File: src/rtl/pulse_sequencer.sv
// rtl/pulse_sequencer.sv - pulse train level sequencer (delay/rise/high/fall/low)
//
// Generates a trapezoidal pulse train on `level`. A train starts with an
// optional DELAY, then repeats RISE -> HIGH -> FALL -> LOW periods until
// `cycles` periods have completed (or forever when cycles == 0).
//
// Ports:
//   clk, rst_n          clock, asynchronous active-low reset
//   start, stop         1-cycle train start request / abort request
//   td,tr,th,tf,tl      delay/rise/high/fall/low durations in cycles
//   iv, pv              initial (low) level and pulse level, signed
//   rstep, fstep        per-cycle level increment in RISE / FALL, signed
//   cycles              periods per train, 0 = run forever
//   level               sequenced level, signed, registered
//   phase               state encoding (IDLE=0 .. LOW=5), registered
//   busy                train active
//   period_tick         1-cycle pulse in the cycle after each period end
//   done                1-cycle pulse on IDLE entry after the last period
module pulse_sequencer #(
    parameter int CW = 16,
    parameter int VW = 12
) (
    input  logic                 clk,
    input  logic                 rst_n,
    input  logic                 start,
    input  logic                 stop,
    input  logic [CW-1:0]        td,
    input  logic [CW-1:0]        tr,
    input  logic [CW-1:0]        th,
    input  logic [CW-1:0]        tf,
    input  logic [CW-1:0]        tl,
    input  logic signed [VW-1:0] iv,
    input  logic signed [VW-1:0] pv,
    input  logic signed [VW-1:0] rstep,
    input  logic signed [VW-1:0] fstep,
    input  logic [CW-1:0]        cycles,
    output logic signed [VW-1:0] level,
    output logic [2:0]           phase,
    output logic                 busy,
    output logic                 period_tick,
    output logic                 done
);

    typedef enum logic [2:0] {
        S_IDLE  = 3'd0,
        S_DELAY = 3'd1,
        S_RISE  = 3'd2,
        S_HIGH  = 3'd3,
        S_FALL  = 3'd4,
        S_LOW   = 3'd5
    } state_t;

    localparam logic [CW-1:0] ONE = {{(CW-1){1'b0}}, 1'b1};

    state_t               state_q, state_d;
    logic [CW-1:0]        cnt_q, cnt_d;      // cycles remaining after the current one
    logic [CW-1:0]        pcnt_q, pcnt_d;    // completed periods
    logic signed [VW-1:0] level_q, level_d;
    logic                 busy_q, busy_d;
    logic                 tick_q, tick_d;
    logic                 done_q, done_d;

    logic [CW-1:0]        td_q, td_d, tr_q, tr_d, th_q, th_d;
    logic [CW-1:0]        tf_q, tf_d, tl_q, tl_d, cycles_q, cycles_d;
    logic signed [VW-1:0] iv_q, iv_d, pv_q, pv_d;
    logic signed [VW-1:0] rstep_q, rstep_d, fstep_q, fstep_d;

    state_t               nxt;
    state_t               fps;     // first state of each period
    logic                 enter;   // a state (re)entry happens at the next edge
    logic                 pend;    // current cycle is the last one of a period

    function automatic logic signed [VW-1:0] sat_add(input logic signed [VW-1:0] a,
                                                     input logic signed [VW-1:0] b);
        logic signed [VW:0] s;
        s = {a[VW-1], a} + {b[VW-1], b};
        if (s[VW] != s[VW-1]) begin
            sat_add = s[VW] ? {1'b1, {(VW-1){1'b0}}} : {1'b0, {(VW-1){1'b1}}};
        end else begin
            sat_add = s[VW-1:0];
        end
    endfunction

    always_comb begin
        state_d  = state_q;
        cnt_d    = cnt_q;
        pcnt_d   = pcnt_q;
        level_d  = level_q;
        busy_d   = busy_q;
        tick_d   = 1'b0;
        done_d   = 1'b0;
        td_d     = td_q;
        tr_d     = tr_q;
        th_d     = th_q;
        tf_d     = tf_q;
        tl_d     = tl_q;
        cycles_d = cycles_q;
        iv_d     = iv_q;
        pv_d     = pv_q;
        rstep_d  = rstep_q;
        fstep_d  = fstep_q;
        enter    = 1'b0;
        pend     = 1'b0;
        nxt      = state_q;

        if (state_q == S_IDLE && start && !stop) begin
            td_d     = td;
            tr_d     = tr;
            th_d     = th;
            tf_d     = tf;
            tl_d     = tl;
            cycles_d = cycles;
            iv_d     = iv;
            pv_d     = pv;
            rstep_d  = rstep;
            fstep_d  = fstep;
        end

        // Durations below come from the _d copies so that the start cycle
        // already sees the freshly latched configuration.
        fps = (tr_d != '0) ? S_RISE : S_HIGH;

        case (state_q)
            S_IDLE: begin
                if (start && !stop) begin
                    pcnt_d = '0;
                    busy_d = 1'b1;
                    enter  = 1'b1;
                    nxt    = (td != '0) ? S_DELAY : fps;
                end
            end
            default: begin
                if (stop) begin
                    enter  = 1'b1;
                    nxt    = S_IDLE;
                    busy_d = 1'b0;
                end else if (cnt_q != '0) begin
                    cnt_d = cnt_q - ONE;
                    if (state_q == S_RISE) begin
                        level_d = sat_add(level_q, rstep_q);
                    end else if (state_q == S_FALL) begin
                        level_d = sat_add(level_q, fstep_q);
                    end
                end else begin
                    enter = 1'b1;
                    case (state_q)
                        S_DELAY: nxt = fps;
                        S_RISE:  nxt = S_HIGH;
                        S_HIGH: begin
                            if (tf_q != '0)      nxt = S_FALL;
                            else if (tl_q != '0) nxt = S_LOW;
                            else                 pend = 1'b1;
                        end
                        S_FALL: begin
                            if (tl_q != '0) nxt = S_LOW;
                            else            pend = 1'b1;
                        end
                        default: pend = 1'b1;
                    endcase
                    if (pend) begin
                        pcnt_d = pcnt_q + ONE;
                        tick_d = 1'b1;
                        if (cycles_q != '0 && pcnt_d == cycles_q) begin
                            nxt    = S_IDLE;
                            done_d = 1'b1;
                            busy_d = 1'b0;
                        end else begin
                            nxt = fps;
                        end
                    end
                end
            end
        endcase

        // On entry: load the state's down-counter and snap the level to the
        // state's starting value (this discards any saturated ramp residue).
        if (enter) begin
            state_d = nxt;
            case (nxt)
                S_DELAY: begin cnt_d = td_d - ONE; level_d = iv_d; end
                S_RISE:  begin cnt_d = tr_d - ONE; level_d = iv_d; end
                S_HIGH:  begin cnt_d = (th_d == '0) ? '0 : th_d - ONE; level_d = pv_d; end
                S_FALL:  begin cnt_d = tf_d - ONE; level_d = pv_d; end
                S_LOW:   begin cnt_d = tl_d - ONE; level_d = iv_d; end
                default: begin cnt_d = '0; level_d = iv_d; end
            endcase
        end
    end

    always_ff @(posedge clk or negedge rst_n) begin
        if (!rst_n) begin
            state_q  <= S_IDLE;
            cnt_q    <= '0;
            pcnt_q   <= '0;
            level_q  <= '0;
            busy_q   <= 1'b0;
            tick_q   <= 1'b0;
            done_q   <= 1'b0;
            td_q     <= '0;
            tr_q     <= '0;
            th_q     <= '0;
            tf_q     <= '0;
            tl_q     <= '0;
            cycles_q <= '0;
            iv_q     <= '0;
            pv_q     <= '0;
            rstep_q  <= '0;
            fstep_q  <= '0;
        end else begin
            state_q  <= state_d;
            cnt_q    <= cnt_d;
            pcnt_q   <= pcnt_d;
            level_q  <= level_d;
            busy_q   <= busy_d;
            tick_q   <= tick_d;
            done_q   <= done_d;
            td_q     <= td_d;
            tr_q     <= tr_d;
            th_q     <= th_d;
            tf_q     <= tf_d;
            tl_q     <= tl_d;
            cycles_q <= cycles_d;
            iv_q     <= iv_d;
            pv_q     <= pv_d;
            rstep_q  <= rstep_d;
            fstep_q  <= fstep_d;
        end
    end

    assign level       = level_q;
    assign phase       = state_q;
    assign busy        = busy_q;
    assign period_tick = tick_q;
    assign done        = done_q;

endmodule

File: config.mk
export PLATFORM = ihp-sg13g2
export DESIGN_NAME = pulse_sequencer
export DESIGN_NICKNAME = d
export VERILOG_FILES = /design/src/rtl/pulse_sequencer.sv
export SDC_FILE = /design/constraint.sdc
export NUM_CORES = 1
export LEC_CHECK = 0
export BUFFER_PORTS_ARGS = -buffer_cell sg13g2_buf_2
export CAP_MARGIN = 20
export CORE_MARGIN = 30
export CORE_UTILIZATION = 53
export DETAILED_ROUTE_END_ITERATION = 6
export PLACE_DENSITY = 0.85
export SYNTH_ARGS = -nofsm -noshare
export SYNTH_HDL_FRONTEND = slang
export SYNTH_SLANG_ARGS = --single-unit
File: constraint.sdc
create_clock -name clk -period 2.85 [get_ports clk]
set_input_delay 0.855 -clock clk [delete_from_list [all_inputs] [get_ports clk]]
set_output_delay 0.855 -clock clk [all_outputs]
set_load 0.02 [all_outputs]
# After elaboration in Yosys (flattened, before gate mapping)
# Index checks and enable logic that the tools add are counted.
dict set report classes {
  reduce_logical 24
  bitwise 0
  n_addsub 9
  magnitude_cmp 0
  div 0
  mux 65
  eq_ne 18
  shifts 0
  multipliers 0
}
# op count
set ops {}
lappend ops {{two-way mux 16 bit} 15}
lappend ops {{two-way mux 12 bit} 13}
lappend ops {{nonzero test 16 bit} 6}
lappend ops {{subtractor 16 x 1 -> 16 bit (second input constant)} 6}
lappend ops {{case mux 16 bit (5 select lines)} 1}
lappend ops {{adder 12 x 12 -> 13 bit} 2}
lappend ops {{two-way mux 1 bit} 25}
lappend ops {{two-way mux 3 bit} 7}
lappend ops {{adder 16 x 1 -> 16 bit (second input constant)} 1}
lappend ops {{equality test 16 bit} 1}
lappend ops {{logical NOT 16 bit} 1}
lappend ops {{equality test 3 x 2 -> 1 bit (second input constant)} 4}
lappend ops {{case mux 3 bit (4 select lines)} 1}
lappend ops {{AND reduction 4 bit} 3}
lappend ops {{equality test 3 bit (second input constant)} 3}
lappend ops {{nonzero test 3 bit} 3}
lappend ops {{equality test 3 x 1 -> 1 bit (second input constant)} 2}
lappend ops {{inequality test 2 x 1 -> 1 bit (second input constant)} 3}
lappend ops {{logical AND 1 bit} 4}
lappend ops {{two-way mux 2 bit} 2}
lappend ops {{inequality test 2 bit (second input constant)} 2}
lappend ops {{nonzero test 2 bit} 2}
lappend ops {{OR reduction 2 bit} 2}
lappend ops {{logical NOT 3 bit} 1}
lappend ops {{5 further kinds} 6}
dict set report totals {
  latchBits 0
  mem_bits_ro 0
  output_inout_bits 18
  reg_bits 194
  mem_count 0
  wordCells 133
  ram_bits 0
  inputBits 148
}

# Depth between registers and ports, before layout
# Gate-level depths: netlist of run 1.
dict set report logic_depth {
  ltp_word 15
  ltp_mapped 20
  ltp_nobuf 14
}

# Worst setup path before layout of run 1
# Ideal clock, no wire load.
dict set report synth_path {
  path_kind {input -> register}
  from {input port start}
  to {register fstep_q[8]}
  t_required_ns 2.728
  arrival_time_ns 2.939
  setup_time_ns 0.122
  n_path_buf 10
  setup_slack_ns -0.211
  path_stages 13
  path_cell_list {nor2b_1 > and2_1 > buf_2 > buf_8 > buf_2 > buf_2 > buf_2 > buf_2 > buf_1 > buf_1 > buf_2 > buf_1 > mux2_1}
}
dict set report synth_via {
  elab_chain_cells 2
}
# element line_no
set synth_rtl {}
lappend synth_rtl {{start, declared} 25} ;# input logic start,
lappend synth_rtl {{logical AND 1 bit (2 in a row)} 106} ;# if (state_q == S_IDLE && start && !stop) begin
lappend synth_rtl {{end signal, assigned} 226} ;# fstep_q <= fstep_d;
lappend synth_rtl {{end, declared} 66} ;# logic signed [VW-1:0] rstep_q, rstep_d, fstep_q, fstep_d;
# Every way passes these cells.
# A chain may end at the register's enable or synchronous reset.

# Worst setup path in the final report of run 1
dict set report layout_path {
  from {register tl_q[9]}
  to {register cnt_q[14]}
}
dict set report layout_via {
  elab_chain_cells 14
  elab_cells_between_ends 23
  classes_between {add/sub (1); eq/ne (5); mux (16); reduce/logical (1)}
}
# element line_no
set layout_rtl {}
lappend layout_rtl {{start, declared} 64} ;# logic [CW-1:0] tf_q, tf_d, tl_q, tl_d, cycles_q, cycles_d;
lappend layout_rtl {{start signal, assigned} 221} ;# tl_q <= tl_d;
lappend layout_rtl {{nonzero test 16 bit} {151, 155}}
lappend layout_rtl {{two-way mux 1 bit} {151, 155}}
lappend layout_rtl {{two-way mux 1 bit} 150} ;# if (tf_q != '0) nxt = S_FALL;
lappend layout_rtl {{case mux 1 bit (3 select lines)} 146} ;# case (state_q)
lappend layout_rtl {{two-way mux 1 bit} 137} ;# end else if (cnt_q != '0) begin
lappend layout_rtl {{two-way mux 1 bit} 133} ;# if (stop) begin
lappend layout_rtl {{two-way mux 1 bit} 123} ;# case (state_q)
lappend layout_rtl {{two-way mux 3 bit} 160} ;# if (pend) begin
lappend layout_rtl {{two-way mux 3 bit} 137}
lappend layout_rtl {{two-way mux 3 bit} 133}
lappend layout_rtl {{two-way mux 3 bit} 123}
lappend layout_rtl {{equality test 3 bit, or another cell as far along} 179} ;# case (nxt)
lappend layout_rtl {{case mux 16 bit (5 select lines) (*)} 179}
lappend layout_rtl {{two-way mux 16 bit (*)} 177} ;# if (enter) begin
lappend layout_rtl {{end signal, assigned} 211} ;# cnt_q <= cnt_d;
lappend layout_rtl {{end, declared} 56} ;# logic [CW-1:0] cnt_q, cnt_d;
# Every way passes the cells marked *; elsewhere a longest branch is shown, timed or not. The select of a mux whose other input is x is not followed.

==> results of run 1 <==
[cells in the mapped netlist]
master	n
dfrbpq_1	194
mux2_1	170
o21ai_1	121
nand2_1	87
a21oi_1	72
buf_1	68
nor2_1	67
and2_1	47
xnor2_1	44
nand3_1	38
nor4_1	38
a22oi_1	33
inv_1	32
nor3_1	29
a221oi_1	24
nand2b_1	23
xor2_1	23
buf_2	22
or2_1	19
nand4_1	17
a21o_1	16
and3_1	14
nor2b_1	13
and4_1	8
or4_1	8
buf_8	7
nand3b_1	7
buf_4	6
or3_1	6
nor4_2	5
nor3_2	3
a21oi_2	2
inv_2	1
nor2_2	1
[per-stage QoR]
stage	power, µW	std cells	hold WS [ns]
after floorplan	5990	1265	0.2816
after global placement	6566	1562	0.2985
after detailed placement	6645	1562	0.3105
after CTS	9194	1614	0.3159
after global routing	9577	1628	0.3292
final	9226	1628	0.3192
[cells in the final DEF, fill, tap and decap left out, types with 5 or more instances in the layout]
master / instances
nor3_1: 27
or4_1: 8
inv_1: 34
buf_8: 40
a22oi_1: 33
buf_1: 205
o21ai_1: 121
and2_1: 47
nand4_1: 17
nand3b_1: 7
nor3_2: 5
xnor2_1: 44
and4_1: 6
a21oi_1: 71
nand2b_1: 23
nor4_2: 10
nor2_1: 66
a21o_1: 16
or3_1: 6
xor2_1: 23
buf_16: 17
dfrbpq_1: 193
nor2b_1: 12
a221oi_1: 24
buf_2: 193
mux2_1: 170
buf_4: 9
and3_1: 13
or2_1: 18
nand2_1: 85
nand3_1: 38
nor4_1: 33
[timing repair]
item	4_1_cts	5_1_grt
endpoints found under the setup margin	8	13
endpoints found under the hold margin	0	0
gates resized for setup	1	16
pin swaps	1	25
setup buffers	1	16
[kinds of logic (layout without fill, tap and decap cells)]
group,after synthesis,in the layout
AO/OA/AOI/OAI,268,268
XOR/XNOR,67,67
buffers and inverters,136,499
flip-flops,194,194
multiplexers,170,170
AND/OR/NAND/NOR,430,430
[registers in the layout, indices dropped and copies added, names as in the netlist, 16 cells and up]
register  flops
tr_q         16
cycles_q     16
tl_q         16
th_q         16
pcnt_q       16
cnt_q        16
td_q         16
tf_q         16
[final cells by class]
type | count | share of cell area (%)
repair buffers | 415 | 13.97
flip-flops and latches | 194 | 37.11
clock buffers | 49 | 5.872
clock inverters | 2 | 0.04250
multi-input cells | 935 | 42.30
inverters | 33 | 0.7083
[worst paths after layout]
kind / startpoint / slack [ns] / cells past startpoint / end
max in group asynchronous: rst_n / 1.35 / 4 / pcnt_q[11]$_DFFE_PN0P_
worst min register to register: pv_q[10]$_DFF_PN0_ / 0.32 / 1 / pv_q[10]$_DFF_PN0_
worst min-delay path: pv_q[10]$_DFF_PN0_ / 0.32 / 1 / pv_q[10]$_DFF_PN0_
worst max register to register: tl_q[9]$_DFF_PN0_ / 0.02 / 15 / cnt_q[14]$_DFFE_PN0P_
min in group asynchronous: rst_n / 0.91 / 2 / th_q[5]$_DFF_PN0_
worst max-delay path: tl_q[9]$_DFF_PN0_ / 0.02 / 15 / cnt_q[14]$_DFFE_PN0P_
[metal layers]
layer | routed length (µm) | track usage (%)
Metal2 | 26440 | 25.04
Metal3 | 20910 | 13.93
Metal4 | 3463 | 0.5701
Metal5 | 25 | 0
[power groups by stage]
stage               Sequential [µW]  Clock [µW]  Combinational (µW)
detailed placement             4610           0                2040
floorplan                      4520           0                1470
global placement               4590           0                1980
finish                         4590        2530                2110
CTS                            4580        2540                2080
global route                   4630        2650                2300
==> results.md, run 1 <==
Timing:
- The number of hold-slack violations in the final timing report was 0.
- The worst path in the final design needs a cycle of 2.833 ns, including I/O delays and setup.
- The number of max-fanout violations in the final report was 1.
- At the pin with the least slew margin, the transition time is 0.3210 ns.
- The setup TNS is 0 ns.
- The fmax is 352.9 MHz.
- The worst max-slew margin expressed relative to the limit is 87.20%.
- The setup-violating endpoint count in the final report is 0.
- Of the available clock period, the critical path in the final layout requires 99.42%.
- Setup repair after global routing could not meet its margin everywhere.
- The final-report max-slew violation count is 0.
- The setup slack after layout is 0.01653 ns.
- The maximum clock skew at final layout is 0.008310 ns.

Synthesis:
- The share of the synthesized netlist area taken by xor and xnor gates is 4.551%.
- When the netlist entered floorplanning its net count stood at 1,413.
- In this run, synthesis produced a sequential element count of 194.
- In this run the mean area of a mapped cell was 16.89 µm².
- After synthesis, the largest family of logic cells by area is simple AND/OR/NAND/NOR gates.
- The warning count from the yosys run is 1.
- The area share of and/or/nand/nor cells after synthesis is 18.69%.
- The portion of synthesized cell area occupied by the leading cell type is 44.47%.
- The share of the Yosys chip area taken by registers is 44.47%.
- Of all cell types, the one taking the most synthesized area is dfrbpq_1.
- The number of instances in the synthesized netlist is 1,265.
- The mapped netlist covers 21,370 µm².
- The multiplexer area fraction after synthesis is 14.43%.
- By area the synthesized netlist is led by dfrbpq_1, mux2_1, o21ai_1.
- The number of distinct library cells after synthesis is 34.
- The area fraction in compound gates after synthesis is 12.59%.

Clock network:
- In this run the clock root is driven by a buf_8.
- The clock latency on the worst-skew pair is 0.37 ns.
- The number of hold buffers added after CTS was 0.
- In this run, CTS created clock tree buffers numbering 49.
- The maximum clock insertion buffer count is 3.
- The CTS tree is built.
- The H-tree was split into 5 levels.
- The clock slew at the register clock pins of the worst setup and hold paths is 0.03 ns.
- The count of clock tree sinks is 194.

Power and ir drop:
- In this run, flip-flops and latches consume 49.7% of the power.
- IR analysis of the VDD net gives a maximum drop of 7.679 mV.
- The clock network is responsible for 27.4% of the overall power.
- Dividing total power by cell area gives a power density of 360.2 nW/µm².
- The internal power is 6937 µW.
- The power spent charging and discharging nets is 2288 µW.
- The switching part of the total power is 24.80%.
- The proportion of power drawn by combinational gates is 22.9%.
- The leakage power of the design is 1.105 µW.

GRT:
- After global routing the overflow that remains totals 0.
- The initial antenna violation count came to 0.
- The total track usage is 9.579%.
- The number of global-route vias before repair is 10,830.
- Entering global routing, the biggest net connects 17 pins.
- The first global-routing pass estimated 76.97 mm of wire.

Worst setup path:
- STA classifies the critical path endpoint as a flip-flop.
- The critical path buffer and inverter count is 2.
- The critical path is of the reg2reg type.
- STA puts the critical path data arrival time at 3.09 ns.
- On the critical path, the stage with the largest delay is an instance of nor4_1.
- The stage delay of the slowest cell on the critical path is 0.31 ns.
- The critical path goes through nor4_1 > nand4_1 > buf_2 > or3_1 > and2_1 > or3_1 > a221oi_1 > or2_2 > a21oi_1 > nor4_2 > and4_2 > nand4_1 > buf_1 > or4_1 > nand3_1.
- The worst path required time is 3.11 ns.
- The nature of the critical path startpoint is a flip-flop.
- The kind of cell adding the most delay to the critical path is simple AND/OR/NAND/NOR gates.
- The maximum fanout count along the critical path is 8.

Route:
- The total number of vias is 11,100.
- In this run, the number of DRC markers left after iteration 0 of detailed routing was 736.
- The post-detailed-route count of antenna-violating nets is 0.
- The number of optimization iterations in the first detailed-route pass is 5.
- The detailed-route wire length is 50.84 mm.
- The DRC violation count after routing is 0.
- Dividing the detail-routed wire length by the instance count gives 31.23 µm.
- The detail-routed via count per cell is 6.820.

Layout:
- The final design area excluding fillers is 25,620 µm².
- The number of antenna repair diodes is 0.
- The number of nets in the finished design is 1,776.
- For this run, the share of the core covered by cells in the final layout is 63.88%.
- Relative to the synthesized area, the layout overhead comes to 19.87%.
- The combined area of the multi-input logic cells is 10,840 µm².
- The flip-flop and latch area is 9506 µm².
- The ratio of cells with drive above 1 in the final layout is 17.69%.
- After filler insertion, the fill cell instance count of the layout stands at 1,874.

Run status:
- The checks that failed: max-fanout violations.
- The run finished, with violations left.

Floorplan:
- The number of tap cells inserted is 0.
- The number of top-level pins is 166.
- The number of placement rows is 53.
- The total area inside the core boundary comes to 40,100 µm².
- The die is 260.8 µm wide.
- The height of the die is 260.8 µm.
- The starting utilization of the core area is 53.30%.
- The die outline area is 68,020 µm².

Worst hold path:
- In this run the worst hold path is classified as reg2reg.

Run:
- The number of violations of the max-capacitance limit is 0.

Placement:
- The detailed-placement wirelength estimate is 40.41 mm.
- The congestion estimate from routability-driven global placement came to 0.5497.
- In this run the cell area measured after placement is 23,910 µm².
- The number of buffers inserted by port buffering is 165.
- The setup slack at placement is -0.1582 ns.
No activity file was read; power rests on OpenSTA's default activity.
==> run 2: changes to the inputs <==
- ABC_AREA: default -> 1
- CORE_UTILIZATION: 53 -> 52
==> results.md, run 2 <==
Run status:
- The run finished, with violations left.
- The checks that failed: max-fanout violations, negative setup slack.

Timing:
- The fmax is 256.0 MHz.
- The maximum clock skew at final layout is 0.01684 ns.
- For the finished layout, the period the worst path requires is 3.906 ns.
- The worst pin sits at a relative slew slack of 84.99%.
- In the post-route analysis, the smallest setup slack over all paths is -1.056 ns.
- The number of max-fanout violations in the final report is 1.
- At the pin with the least slew margin, the transition time is 0.3764 ns.
- The final-report max-slew violation count is 0.
- The setup-violating endpoint count in the final report is 29.
- The final hold slack is 0.3193 ns.
- Setup repair after global routing could not meet its margin everywhere.
- Of the available clock period, the critical path in the final layout requires 137.1%.
- The number of hold-slack violations in the final timing report came to 0.

Route:
- The violation count after the first detailed-routing iteration is 1,002.
- For this run, the detailed router's first-pass iteration total came to 5.
- After detailed routing, the average wire length per cell comes to 28.43 µm.
- The post-detailed-route count of antenna-violating nets is 0.
- Summed over all layers, the routed wires come to 53.19 mm.
- After detailed routing, the number of remaining DRC violations is 0.
- Dividing the detail-routed via count by the number of cells gives 6.258.
- The routed layout has 11,710 vias.

Layout:
- The ratio of cells with drive above 1 in the final layout is 21.06%.
- The top cell types in the final layout, fill and taps aside, are buf_1, buf_2, dfrbpq_1.
- The number of antenna repair diodes is 0.
- The most common cell after layout, fill and taps aside is buf_1.
- The signed area change from the synthesized netlist to the final layout is 33.35%.
- The number of nets in the finished design is 2,019.

Synthesis:
- The predominant post-synthesis flop cell is dfrbpq_1.
- The synthesized area per cell is 15.44 µm².
- For this run, the number of Yosys warnings is 1.
- Counting every instance in the synthesized netlist gives 1,269.
- The commonest cells after synthesis are dfrbpq_1, inv_1, nand2_1.
- The most used standard cell by instance count after synthesis is dfrbpq_1.
- The sequential element share of the synthesized area is 48.49%.
- Ranked by total cell area, the synthesized netlist is headed by dfrbpq_1, mux2_1, o21ai_1.
- The number of distinct library cells after synthesis is 34.
- Synthesis inferred 194 register bits.
- The synthesized net count is 1,417.
- The cell taking the most area after synthesis is dfrbpq_1.
- The portion of synthesized cell area occupied by the leading cell type is 48.49%.
- The cell area that synthesis handed to floorplanning was 19,600 µm².

Clock network:
- The maximum level of the CTS H-tree is 5.
- The clock net in this run drives a total of 194 sinks.
- The clock slew at the register clock pins of the worst setup and hold paths is 0.03 ns.
- TritonCTS built the clock tree.
- The later pin in the worst-skew pair is clocked with a latency of 0.38 ns.
- In this run the clock root is driven by a buf_8.
- The maximum clock insertion buffer count is 3.
- The number of buffers added by the clock tree synthesis step is 49.
- Buffers inserted to repair hold after CTS numbered 0.

Power and ir drop:
- Summed over all cells, the static leakage comes to 0.9277 µW.
- The total power is 8988 µW.
- VDD sags by at most 12.51 mV.
- The power per standard cell area is 343.9 nW/µm².

Floorplan:
- After floorplanning, the core was divided into 51 placement rows.
- The die span in x is 254.1 µm.
- The area of the core is 37,290 µm².
- The height of the die is 254.1 µm.
- The flow inserted 0 tap cells.
- The die covers 64,590 µm².
- The starting utilization of the core area is 52.56%.
- For this design the top-level I/O count stands at 166.

Worst setup path:
- The critical-path cell with the highest stage delay is nand4_1.
- At the worst endpoint, the required time is 3.09 ns.
- Among the stages of the critical path, the cell type that occurs most often is nand3_1.
- The stage delay of the slowest cell on the critical path is 0.21 ns.
- The kind of capture point of the worst setup path is a flip-flop.
- The worst setup path is launched from a flip-flop.
- The setup slack of the most critical reg-to-reg path is -1.06 ns.
- The maximum fanout count along the critical path is 6.
- The kind of critical path is reg2reg.
- STA puts the critical path data arrival time at 4.14 ns.

GRT:
- The number of global-route vias before repair is 11,130.
- Entering global routing, the biggest net connects 17 pins.
- The global-route wire length before repair is 77.88 mm.
- The initial antenna violation count came to 0.
- The total track usage is 10.24%.
- The residual overflow from global routing is 0.

Worst hold path:
- The type of the most critical hold path is reg2reg.

Placement:
- During placement, the flow inserted port buffers numbering 165.
- The congestion estimate from routability-driven global placement came to 0.5504.
- Detailed placement finished with a half-perimeter wire length of 38.24 mm.

Run:
- The number of violations of the max-capacitance limit is 0.
-- run 2: changes by cell type after synthesis, moves of 14 or more --
cell | previous run | this run
buf_2 | 22 | 3
buf_1 | 68 | 46
nand2_1 | 87 | 147
a22oi_1 | 33 | 19
inv_1 | 32 | 164
a221oi_1 | 24 | 8
mux2_1 | 170 | 77
or2_1 | 19 | 1
and2_1 | 47 | 7
nor4_1 | 38 | 17
nand2b_1 | 23 | 59
-- run 2: final timing paths --
check                                            start                     end  cells past startpoint
worst min register to register  fstep_q[7]$_DFFE_PN0P_  fstep_q[7]$_DFFE_PN0P_                      2
min in group asynchronous                        rst_n       iv_q[6]$_DFF_PN0_                      1
worst max register to register   pcnt_q[2]$_DFFE_PN0P_   cnt_q[12]$_DFFE_PN0P_                     34
worst max-delay path             pcnt_q[2]$_DFFE_PN0P_   cnt_q[12]$_DFFE_PN0P_                     34
worst min-delay path            fstep_q[7]$_DFFE_PN0P_  fstep_q[7]$_DFFE_PN0P_                      2
max in group asynchronous                        rst_n  fstep_q[6]$_DFFE_PN0P_                      4
-- run 2: worst max-delay path, delay by kind of cell, from the launching register on --
family | cells | cell delay (ns)
AO/OA/AOI/OAI | 2 | 0.18
XOR/XNOR | 1 | 0.12
buffers and inverters | 10 | 1.06
flip-flops | 1 | 0.20
AND/OR/NAND/NOR | 21 | 2.23
-- run 2: area by class of cell --
cell class	count	area, µm²
Fill cell	1563	11160
Sequential cell	194	9506
Multi-Input combinational cell	852	9001
Timing Repair Buffer	607	5135
Clock buffer	49	1504
Inverter	167	978.0
Clock inverter	2	10.89
-- run 2: timing repair --
item / CTS / global route
resized for setup: 55 / 62
setup buffers: 72 / 56
endpoints found under the setup margin: 28 / 33
hold endpoints to repair: 0 / 0
pin swaps: 35 / 57
-- run 2: through the flow --
stage | utilization [%] | worst slack (ns) | instances | setup TNS [ns] | instance area (µm²)
floorplan | - | -0.9031 | 1269 | -9.830 | 19790
global placement | 62.71 | -0.8727 | 1735 | -18.60 | 23380
detailed placement | 62.71 | -1.128 | 1735 | -24.02 | 23380
CTS | 68.76 | -0.6616 | 1851 | -13.77 | 25640
global route | 70.08 | -1.247 | 1871 | -20.27 | 26130
finish | 70.08 | -1.056 | 1871 | -13.73 | 26130
-- run 2: where the power goes --
| part | switching (µW) | internal [µW] |
|---|---|---|
| clock network | 864 | 1670 |
| logic | 1080 | 869 |
| registers | 219 | 4280 |
-- run 2: layer usage --
metal	vias to the layer above	wire [µm]	track usage (%)
Metal5	-	30	0
Metal4	5	5208	1.088
Metal3	750	20860	14.59
Metal2	5391	27090	26.68
Metal1	5562	-	-
-- run 2: cells by family (layout without fill, tap and decap cells) --
kind of cell | after synthesis | in the layout | share of synthesized area (%)
and+or+nand+nor | 453 | 453 | 19.83
AOI/OAI and AO/OA | 258 | 258 | 12.67
buffers and inverters | 223 | 825 | 7.138
DFF | 194 | 194 | 48.49
muxes | 77 | 77 | 7.129
xor gates and xnor gates | 64 | 64 | 4.740
==> run 3: changes to the inputs <==
- SETUP_SLACK_MARGIN: default -> 0.4
==> results.md, run 3 (synthesis results as in run 2) <==
Worst setup path:
- The nature of the critical path startpoint is a flip-flop.
- The stage delay of the slowest cell on the critical path is 0.21 ns.
- The critical-path cell with the highest stage delay is nand4_1.
- The startpoint of the worst-slack reg-to-reg timing path is pcnt_q[1]$_DFFE_PN0P_.
- The maximum fanout count along the critical path is 7.
- STA classifies the critical path endpoint as a flip-flop.
- For the worst setup path, the data arrival time is 4.47 ns.
- In this run the critical register-to-register path is captured at cnt_q[14]$_DFFE_PN0P_.
- The worst path required time is 3.10 ns.
- The worst reg-to-reg path cell count is 34.
- Setup slack on the worst reg-to-reg path comes out at -1.37 ns.
- The setup path with the least slack is of type reg2reg.
- The critical path buffer and inverter count is 6.
- The most repeated library cell on the critical path is nor3_2.
- The kind of cell adding the most delay to the critical path is simple AND/OR/NAND/NOR gates.

Clock network:
- The clock latency on the worst-skew pair is 0.38 ns.
- The CTS tree is built.
- Buffers inserted during clock tree synthesis total 49.
- The maximum level of the CTS H-tree is 5.
- The count of clock tree sinks is 194.
- The clock passes through at most 3 buffers.
- The clock root buffer is buf_8.
- The clock slew at the register clock pins of the worst setup and hold paths is 0.03 ns.

Timing:
- The final hold slack is 0.3167 ns.
- The number of max-fanout violations in the final report is 1.
- Setup violations remaining at the end of the flow were counted as 28.
- Between clock sinks in the finished design, the worst skew comes to 0.01249 ns.
- The actual slew at the worst max-slew pin is 0.3862 ns.
- The number of hold-slack violations in the final timing report is 0.
- Setup repair after global routing could not meet its margin everywhere.
- Adding up every negative setup slack in the final design gives -30.01 ns.
- The worst max-slew margin expressed relative to the limit is 84.60%.
- After layout, the minimum clock period comes to 4.217 ns.
- Of the available clock period, the critical path in the final layout requires 148.0%.
- The fmax is 237.1 MHz.
- The final-report max-slew violation count was 0.
- The setup slack after layout is -1.367 ns.

Run:
- The number of violations of the max-capacitance limit is 0.

Worst hold path:
- In this run the worst hold path is classified as reg2reg.
- The cell depth of the worst min-delay path is 2.
- The critical hold path startpoint is fstep_q[9]$_DFFE_PN0P_.
- For hold timing, the worst endpoint is fstep_q[9]$_DFFE_PN0P_.

Layout:
- Compared with the post-synthesis result, the final layout area differs by 31.90%.
- The number of nets in the finished design is 1,997.
- The ratio of cells with drive above 1 in the final layout is 20.71%.
- After routing the design area is 25,850 µm².
- In the layout the commonest cells are buf_1, buf_2, dfrbpq_1.
- The library cell used most frequently in the layout, excluding fill and tap cells, is buf_1.
- 0 antenna diodes ended up in the layout.

Placement:
- The number of buffers inserted by port buffering is 165.
- Summed over all nets, the half-perimeter wirelength after detailed placement is 38.16 mm.
- The congestion estimate from routability-driven global placement came to 0.5600.
- The cell area after placement is 23,430 µm².

Floorplan:
- The starting utilization of the core area is 52.56%.
- The floorplan step defined a core boundary enclosing 37,290 µm².
- Measured along the x axis, the die boundary spans 254.1 µm.
- The height of the die is 254.1 µm.
- In this run the count of I/O pins placed on the die edge is 166.
- The die outline area is 64,590 µm².
- After floorplanning, the core was divided into 51 placement rows.
- The number of tap cells inserted is 0.

Run status:
- The flow ran to the end, but the final reports show violations.
- The checks that failed: max-fanout violations, negative setup slack.

Route:
- The violation count after the first detailed-routing iteration is 1,002.
- Across all layers, the routed design uses 11,580 vias.
- The count of nets left with antenna violations once routing finished came out at 0.
- The detail-routed via count per cell is 6.262.
- The first detailed-routing pass took 5 iterations.
- Dividing the detail-routed wire length by the instance count gives 28.96 µm.
- The DRC violation count after routing is 0.
- Summed over all layers, the routed wires come to 53.55 mm.

Power and ir drop:
- In this run the power density over the cells is 347.1 nW/µm².
- Summing internal, switching and leakage power gives 8972 µW.
- VDD sags by at most 7.950 mV.
- In this run the static leakage power is 0.9349 µW.

GRT:
- The number of global-route vias before repair is 10,910.
- The global-route wire length before repair is 76.00 mm.
- Global routing finished with a remaining overflow of 0.
- The largest net degree at the start of global routing is 17.
- The initial antenna violation count came to 0.
- For this run, the total global-route usage over all layers was measured as 10.03%.
## run 3: cell types whose count changed in the layout (fill, tap and decap cells not counted), moves of 7 or more
cell     change
buf_1       -39
buf_2       +15
a21oi_1     +12
a21oi_2     -12
nand2_1      +9
nand2_2      -9
inv_1        +8
inv_2        -7
## run 3: metal layers
layer	routed length, µm	up-vias	global-route usage [%]
Metal2	26610	5273	26.39
Metal1	-	5508	-
Metal4	5620	21	0.6698
Metal5	95	-	0
Metal3	21220	777	14.38
## run 3: through the flow
stage	util [%]	worst slack (ns)	std cells
floorplan	-	-0.9031	1269
global placement	62.83	-0.8305	1738
detailed placement	62.83	-1.034	1738
CTS	68.24	-0.6257	1824
global route	69.32	-1.570	1849
finish	69.32	-1.367	1849
## run 3: area by class of cell
cell class | instances | area (µm²)
fill | 1595 | 11440
sequential | 194 | 9507
multi-input combinational | 852 | 8900
timing repair buffer | 585 | 4970
clock buffer | 49 | 1504
inverter | 167 | 959.8
clock inverter | 2 | 10.89
## run 3: worst min-delay path, cell delays in order, from the launching register on
cell and delay (ns):
dfrbpq_1 0.18, inv_1 0.05, o21ai_1 0.06
## run 3: what timing repair did
action / 4_1_cts / 5_1_grt
gates resized for setup: 53 / 53
hold buffers: 0 / 0
endpoints found under the setup margin: 83 / 74
endpoints found under the hold margin: 0 / 0
setup buffers: 35 / 25
pin swaps: 16 / 40
## run 3: worst max-delay path by stage
stage                                from               endpoint  cells after the start
floorplan                            stop  cnt_q[15]$_DFFE_PN0P_                     32
global placement                     stop  cnt_q[15]$_DFFE_PN0P_                     29
detailed placement                   stop  cnt_q[15]$_DFFE_PN0P_                     29
CTS                 pcnt_q[0]$_DFFE_PN0P_  cnt_q[14]$_DFFE_PN0P_                     33
global route        pcnt_q[1]$_DFFE_PN0P_  cnt_q[15]$_DFFE_PN0P_                     35
finish              pcnt_q[1]$_DFFE_PN0P_  cnt_q[14]$_DFFE_PN0P_                     34
## run 3: where the power goes
group	internal [µW]	switching (µW)
logic	865	1080
clock network	1670	861
registers	4280	216
total	6820	2160
